### src/rtl/mult_div_unit.sv
// rtl/mult_div_unit.sv - multi-cycle signed/unsigned multiply/divide unit writing the HI/LO pair
module mult_div_unit #(
    parameter int WIDTH = 32,
    parameter int CNT_W = 6
) (
    input  logic             clock,
    input  logic             reset,
    input  logic             start,
    input  logic [1:0]       op,
    input  logic [WIDTH-1:0] a,
    input  logic [WIDTH-1:0] b,
    input  logic             flush,
    output logic             busy,
    output logic             done,
    output logic             div_zero,
    output logic [WIDTH-1:0] hi,
    output logic [WIDTH-1:0] lo
);

    typedef enum logic [1:0] {
        S_IDLE = 2'd0,
        S_RUN  = 2'd1,
        S_FIX  = 2'd2,
        S_DONE = 2'd3
    } state_t;

    state_t               state_q, state_d;
    logic [CNT_W-1:0]     cnt_q, cnt_d;
    logic [2*WIDTH-1:0]   acc_q, acc_d;
    logic [WIDTH-1:0]     opb_q, opb_d;
    logic                 is_div_q, is_div_d;
    logic                 neg_p_q, neg_p_d;
    logic                 neg_r_q, neg_r_d;
    logic                 done_q, done_d;
    logic                 dz_q, dz_d;
    logic [WIDTH-1:0]     hi_q, hi_d;
    logic [WIDTH-1:0]     lo_q, lo_d;

    logic                 signed_op;
    logic [WIDTH-1:0]     mag_a, mag_b;
    logic [WIDTH:0]       mul_sum;
    logic [2*WIDTH-1:0]   mul_next;
    logic [WIDTH:0]       div_sh, div_sub;
    logic                 div_ge;
    logic [2*WIDTH-1:0]   div_next;
    logic [2*WIDTH-1:0]   prod_fix;
    logic [WIDTH-1:0]     quot_fix, rem_fix;

    assign signed_op = ~op[0];
    assign mag_a = (signed_op && a[WIDTH-1]) ? -a : a;
    assign mag_b = (signed_op && b[WIDTH-1]) ? -b : b;

    // Lower accumulator half holds the multiplier (or dividend) and drains LSB/MSB first.
    assign mul_sum  = {1'b0, acc_q[2*WIDTH-1:WIDTH]} + (acc_q[0] ? {1'b0, opb_q} : '0);
    assign mul_next = {mul_sum, acc_q[WIDTH-1:1]};

    assign div_sh   = {acc_q[2*WIDTH-1:WIDTH], acc_q[WIDTH-1]};
    assign div_ge   = div_sh >= {1'b0, opb_q};
    assign div_sub  = div_sh - {1'b0, opb_q};
    assign div_next = div_ge ? {div_sub[WIDTH-1:0], acc_q[WIDTH-2:0], 1'b1}
                             : {div_sh[WIDTH-1:0],  acc_q[WIDTH-2:0], 1'b0};

    assign prod_fix = neg_p_q ? -acc_q : acc_q;
    assign quot_fix = neg_p_q ? -acc_q[WIDTH-1:0] : acc_q[WIDTH-1:0];
    assign rem_fix  = neg_r_q ? -acc_q[2*WIDTH-1:WIDTH] : acc_q[2*WIDTH-1:WIDTH];

    always_comb begin
        state_d  = state_q;
        cnt_d    = cnt_q;
        acc_d    = acc_q;
        opb_d    = opb_q;
        is_div_d = is_div_q;
        neg_p_d  = neg_p_q;
        neg_r_d  = neg_r_q;
        done_d   = 1'b0;
        dz_d     = 1'b0;
        hi_d     = hi_q;
        lo_d     = lo_q;
        case (state_q)
            S_IDLE, S_DONE: begin
                state_d = S_IDLE;
                if (start && !flush) begin
                    if (op[1] && (b == '0)) begin
                        dz_d = 1'b1;
                    end else begin
                        state_d  = S_RUN;
                        cnt_d    = '0;
                        is_div_d = op[1];
                        neg_p_d  = signed_op & (a[WIDTH-1] ^ b[WIDTH-1]);
                        neg_r_d  = signed_op & a[WIDTH-1];
                        acc_d    = {{WIDTH{1'b0}}, mag_a};
                        opb_d    = mag_b;
                    end
                end
            end
            S_RUN: begin
                if (flush) begin
                    state_d = S_IDLE;
                end else begin
                    acc_d = is_div_q ? div_next : mul_next;
                    cnt_d = cnt_q + CNT_W'(1);
                    if (cnt_q == CNT_W'(WIDTH - 1)) begin
                        state_d = S_FIX;
                    end
                end
            end
            S_FIX: begin
                if (flush) begin
                    state_d = S_IDLE;
                end else begin
                    state_d = S_DONE;
                    done_d  = 1'b1;
                    if (is_div_q) begin
                        hi_d = rem_fix;
                        lo_d = quot_fix;
                    end else begin
                        hi_d = prod_fix[2*WIDTH-1:WIDTH];
                        lo_d = prod_fix[WIDTH-1:0];
                    end
                end
            end
            default: state_d = S_IDLE;
        endcase
    end

    always_ff @(posedge clock) begin
        if (reset) begin
            state_q  <= S_IDLE;
            cnt_q    <= '0;
            acc_q    <= '0;
            opb_q    <= '0;
            is_div_q <= 1'b0;
            neg_p_q  <= 1'b0;
            neg_r_q  <= 1'b0;
            done_q   <= 1'b0;
            dz_q     <= 1'b0;
            hi_q     <= '0;
            lo_q     <= '0;
        end else begin
            state_q  <= state_d;
            cnt_q    <= cnt_d;
            acc_q    <= acc_d;
            opb_q    <= opb_d;
            is_div_q <= is_div_d;
            neg_p_q  <= neg_p_d;
            neg_r_q  <= neg_r_d;
            done_q   <= done_d;
            dz_q     <= dz_d;
            hi_q     <= hi_d;
            lo_q     <= lo_d;
        end
    end

    assign busy     = (state_q == S_RUN) || (state_q == S_FIX);
    assign done     = done_q;
    assign div_zero = dz_q;
    assign hi       = hi_q;
    assign lo       = lo_q;

endmodule

### config.mk
export PLATFORM = asap7
export DESIGN_NAME = mult_div_unit
export DESIGN_NICKNAME = d
export VERILOG_FILES = /design/src/rtl/mult_div_unit.sv
export SDC_FILE = /design/constraint.sdc
export NUM_CORES = 1
export LEC_CHECK = 0
export BUFFER_PORTS_ARGS = -buffer_cell BUFx4_ASAP7_75t_R
export CORE_ASPECT_RATIO = 0.7
export CORE_MARGIN = 2
export CORE_UTILIZATION = 40
export CORNER = BC
export CTS_CLUSTER_SIZE = 10
export DETAILED_ROUTE_END_ITERATION = 10
export SYNTH_ARGS = -nofsm -noshare
export SYNTH_HDL_FRONTEND = slang
export SYNTH_SLANG_ARGS = --single-unit
### constraint.sdc
# times in ps, capacitances in fF
create_clock -name clock -period 486 [get_ports clock]
set_input_delay 97.2 -clock clock [delete_from_list [all_inputs] [get_ports clock]]
set_output_delay 97.2 -clock clock [all_outputs]
set_load 10 [all_outputs]
Word-level counts from Yosys, hierarchy flattened
Cells that the tools add are included.
{"block": "classes", "addsub": 8, "order_cmp": 1, "eq_ne": 8, "n_mux": 26, "n_bitwise": 9, "n_reduce_logical": 15}
{"operator": "2-to-1 mux 64 bit", "count": 6}
{"operator": "2-to-1 mux 32 bit", "count": 7}
{"operator": "negator 32 bit", "count": 4}
{"operator": "one-hot mux 64 bit (2 select lines)", "count": 1}
{"operator": "negator 64 bit", "count": 1}
{"operator": "adder 32 x 32 -> 33 bit", "count": 1}
{"operator": ">= comparator 33 x 32 -> 1 bit", "count": 1}
{"operator": "logical NOT 32 bit", "count": 1}
{"operator": "subtractor 32 bit", "count": 1}
{"operator": "2-to-1 mux 6 bit", "count": 3}
{"operator": "one-hot mux 6 bit (2 select lines)", "count": 1}
{"operator": "adder 6 x 1 -> 6 bit (second input constant)", "count": 1}
{"operator": "== test 6 x 5 -> 1 bit (second input constant)", "count": 1}
{"operator": "2-to-1 mux 2 bit", "count": 3}
{"operator": "inequality test 2 bit (second input constant)", "count": 3}
{"operator": "inverter 1 bit", "count": 6}
{"operator": "one-hot mux 2 bit (3 select lines)", "count": 1}
{"operator": "== test 2 bit (second input constant)", "count": 2}
{"operator": "logical AND 1 bit", "count": 4}
{"operator": "2-to-1 mux 1 bit", "count": 4}
{"operator": "AND reduction 4 bit", "count": 1}
{"operator": "OR reduction 2 bit", "count": 2}
{"operator": "inequality test 3 bit (second input constant)", "count": 1}
{"operator": "AND reduction 3 bit", "count": 1}
{"operator": "9 further kinds", "count": 10}
{"block": "totals", "register_bits": 173, "in_bits": 70, "output_inout_bits": 67, "elab_cells": 78}

Logic depth before layout (Yosys ltp)
{"block": "depth", "depth_word": 6, "mapped_depth": 17, "ltp_nobuf": 12}

Worst setup path after synthesis
Ideal clock, no wire load.
{"block": "synth_path", "path_kind": "reg-to-reg", "start": "register acc_q[0]", "end": "register acc_q[61]", "setup_ps": 15.1, "arrival_time_ps": 446.3, "required_ps": 470.9, "slack_ps": 24.6, "path_stages_with_launch": 18, "path_buffers": 6, "period_less_slack_ps": 461.4, "path_cell_list": "DFFHQNx1 > BUFx2 > BUFx2 > BUFx2 > BUFx2 > BUFx2 > BUFx2 > OR2x2 > FAx1 > OA211x2 > OR4x1 > AO31x2 > AO31x2 > AO21x1 > AND4x1 > OR3x1 > XOR2x2 > AO211x2"}
{"block": "synth_via", "elab_chain_cells": 5}
{"element": "start, declared", "line_no": "29", "source": "logic [2*WIDTH-1:0] acc_q, acc_d;"}
{"element": "start signal, assigned", "line_no": "130", "source": "acc_q <= '0;"}
{"element": "start signal, assigned", "line_no": "142", "source": "acc_q <= acc_d;"}
{"element": "2-to-1 mux 32 bit", "line_no": "54", "source": "assign mul_sum = {1'b0, acc_q[2*WIDTH-1:WIDTH]} + (acc_q[0] ? {1'b0, opb_q} : '0);"}
{"element": "adder 32 x 32 -> 33 bit", "line_no": "54"}
{"element": "2-to-1 mux 64 bit", "line_no": "100", "source": "acc_d = is_div_q ? div_next : mul_next;"}
{"element": "2-to-1 mux 64 bit", "line_no": "97", "source": "if (flush) begin"}
{"element": "one-hot mux 64 bit (2 select lines)", "line_no": "79", "source": "case (state_q)"}
No other way between the ends. The select of a mux whose other input is x is not followed.
A chain may end at the register's enable or synchronous reset.

Final worst setup path
{"block": "layout_path", "start": "input port b[3]", "end": "register acc_q[18]"}
{"block": "layout_via", "elab_chain_cells": 4}
{"element": "start, declared", "line_no": "11", "source": "input logic [WIDTH-1:0] b,"}
{"element": "logical NOT 32 bit", "line_no": "83", "source": "if (op[1] && (b == '0)) begin"}
{"element": "logical AND 1 bit", "line_no": "83"}
{"element": "inequality test 2 bit (no source line)"}
{"element": "AND reduction 4 bit (no source line)"}
No other way between the ends.

==> reports/qor.yml <==
synth:
  syn_inst: 2226
  syn_nets: 2298
  post-synth-top-count-cell: "NAND2x1"
  seq_area_frac_synth_pct: 19.3
  synth_area_per_cell_um2: 0.117
  yosysTopAreaCellShare_pct: 19.3
  synth-main-ff-cell: "DFFHQNx1"
  synth_cell_type_count: 38
  ys_async_sr_fraction_pct: 0
  synth_area_leaders: "DFFHQNx1, XNOR2x2, OA211x2, NAND2x1, AO21x1"
  synth.yosys.warnings: 1
  yosys-top-cells-count: "NAND2x1, BUFx2, AO21x1, DFFHQNx1, XNOR2x2"
  yosysTopAreaCell: "DFFHQNx1"
  synth_seq_cells: 173
  synth_area_um2: 261
cells_and_area:
  fillers: 3238
  layout-drive-gt1-share_pct: 47.0
  syn_to_final_growth_pct: 7.91
  seq_area_um2: 50.5
  layout.nets: 2340
  multi_input_area_um2: 191
  diodes: 0
grt:
  gr-usage-all-layers_pct: 10.2
  grt_remaining_overflow: 0
  grt_pass1_vias: 18200
  grt_pass1_wl_um: 11100
  grt_max_degree: 62
setup_path:
  reg2reg_setup_slack_ps: 84
  endpoint_kind: "flop"
  crit_chain: "BUFx4 > OR5x1 > OR4x1 > OR4x1 > OR3x1 > OR5x1 > NAND2x1 > AOI221x1 > BUFx6f > OA211x2 > OA21x2"
  worstSetupPathDepth: 11
  max_stage_delay_ps: 64
  cp-start-kind: "primary input"
  r2r-start: "acc_q[51]"
  cp_num_buf_inv: 2
  regToRegEndpoint: "acc_q[38]"
  cp_slowest_cell: "OA211x2"
  crit_fanout: 61
  ff2ff_path_depth: 11
  worstSetupPathType: "primary input to flop"
  worstPathArrival_ps: 489
  path_delay_family: "simple AND/OR/NAND/NOR gates"
  required_ps: 540
detailed_routing:
  route.detailed.drc: 0
  wl_um: 7780
  via_count: 21600
  dr.pass1.iters: 5
  ant_nets: 0
  viasPerCell: 8.72
  routedWlPerCell_um: 3.14
  dr.first_iter.drc_count: 536
floorplan:
  core-area_um2: 641
  ios: 137
  initial_core_util_pct: 40.7
  rows: 78
  die_h_um: 25.4
  die-area_um2: 877
  die_x_um: 34.5
timing:
  rsz0062_at_grt: "false"
  period_minus_slack_ps: 436
  slew_headroom_pct: 32.9
  fin_ws_ps: 50.4
  fmax_ghz: 2.30
  finalHoldViolCount: 0
  fin_skew_ps: 13.9
  min_period_over_period_pct: 89.6
  slew_violations: 0
  worst_pin_slew_ps: 215
  setup_viol: 0
  tns_ps: 0
clock_tree:
  clock_latency_ps: 71
  clk_path_buf_depth: 2
  cts_root_buffer: "BUFx8"
  cts_tree: "built"
  cts_max_level: 4
  clk_pin_slew_worst_paths_ps: 14
  cts_hold_buf: 0
  cts_setup_buffers: 0
  cts_buffers: 17
  cts_resized: 0
  cts.sinks: 173
power_and_ir_drop:
  power.leakage_nw: 216
  power_mw: 1.82
  power_density_mw_per_mm2: 6450
  vdd_drop_max_v: 0.00398
placement:
  port_buffers: 136
  place_ws_ps: 29.1
  dp_hpwl_um: 6190
  gp_congestion: 0.620
min_path:
  hp-start: "cnt_q[2]"
  min_path_cells: 2
  hold_path_class: "flop to flop"
  hold-path-endpoint: "cnt_q[2]"
status:
  status: "finished clean"
run:
  drv_cap: 0
-- per-stage QoR --
| stage | utilization, % | area, um^2 | hold WS [ps] | instances |
|---|---|---|---|---|
| 2_1_floorplan | - | 261 | 46.7 | 2226 |
| 5_1_grt | 43.9 | 282 | 51.4 | 2477 |
| 6_report | 43.9 | 282 | 48.9 | 2477 |
| 3_5_place_dp | 42.7 | 274 | 48.6 | 2445 |
| 4_1_cts | 43.9 | 282 | 49.2 | 2477 |
| 3_3_place_gp | 42.7 | 274 | 47.7 | 2445 |
-- power breakdown --
part	switching, mW	total, mW	internal [mW]
logic	0.254	0.554	0.301
clock network	0.272	0.652	0.380
registers	0.0503	0.612	0.562
-- logic make-up after synthesis --
logic type      share of synthesized area, %
simple gates                            26.8
fa+ha+maj                               1.66
buf+inv                                 7.71
xor+xnor                                15.2
compound gates                          29.3
flops                                   19.3
-- registers in the layout, indices dropped and copies added (netlist names), 2 cells and up --
signal,cells
acc_q,64
cnt_q,6
hi,32
lo,32
opb_q,32
state_q,2
-- metal layers --
metal,global-route usage [%],routed length (um)
M6,0,9
M2,27.4,3330
M3,16.4,3080
M5,1.70,163
M4,4.94,1200
M7,0,0
-- cell type report --
cell class	count	area share [%]
inverter	147	2.29
clock buffer	20	2.15
multi-input combinational	1718	67.6
timing repair buffer	211	7.36
tap	196	2.03
clock inverter	12	0.636
sequential	173	17.9
-- worst min-delay path: cells and delay by family (launching register included) --
kind / cells / cell delay [ps]
compound gates: 2 / 21
flops: 1 / 40
-- cells in the final DEF (no fill, tap or decap), types with 33 or more instances in the layout --
cell type,n
DFFHQNx1,171
OR2x2,63
OR3x1,75
OA21x2,128
BUFx3,70
AND3x1,82
OA211x2,166
INVx1,145
AO21x1,179
XOR2x2,80
BUFx4,136
NOR2x1,87
AND2x2,149
AO32x1,42
AND4x1,50
OAI21x1,33
XNOR2x2,168
NAND2x1,193
-- how the worst max path moves through the flow --
| stage | start | end | slack, ps |
|---|---|---|---|
| 2_1_floorplan | acc_q[0] | acc_q[61] | 25 |
| 3_3_place_gp | b[3] | acc_q[28] | 32 |
| 3_5_place_dp | b[3] | acc_q[19] | 29 |
| 4_1_cts | b[3] | acc_q[28] | 90 |
| 5_1_grt | b[3] | acc_q[18] | 62 |
| 6_report | b[3] | acc_q[18] | 50 |
Power figures use the tool's default switching activity.
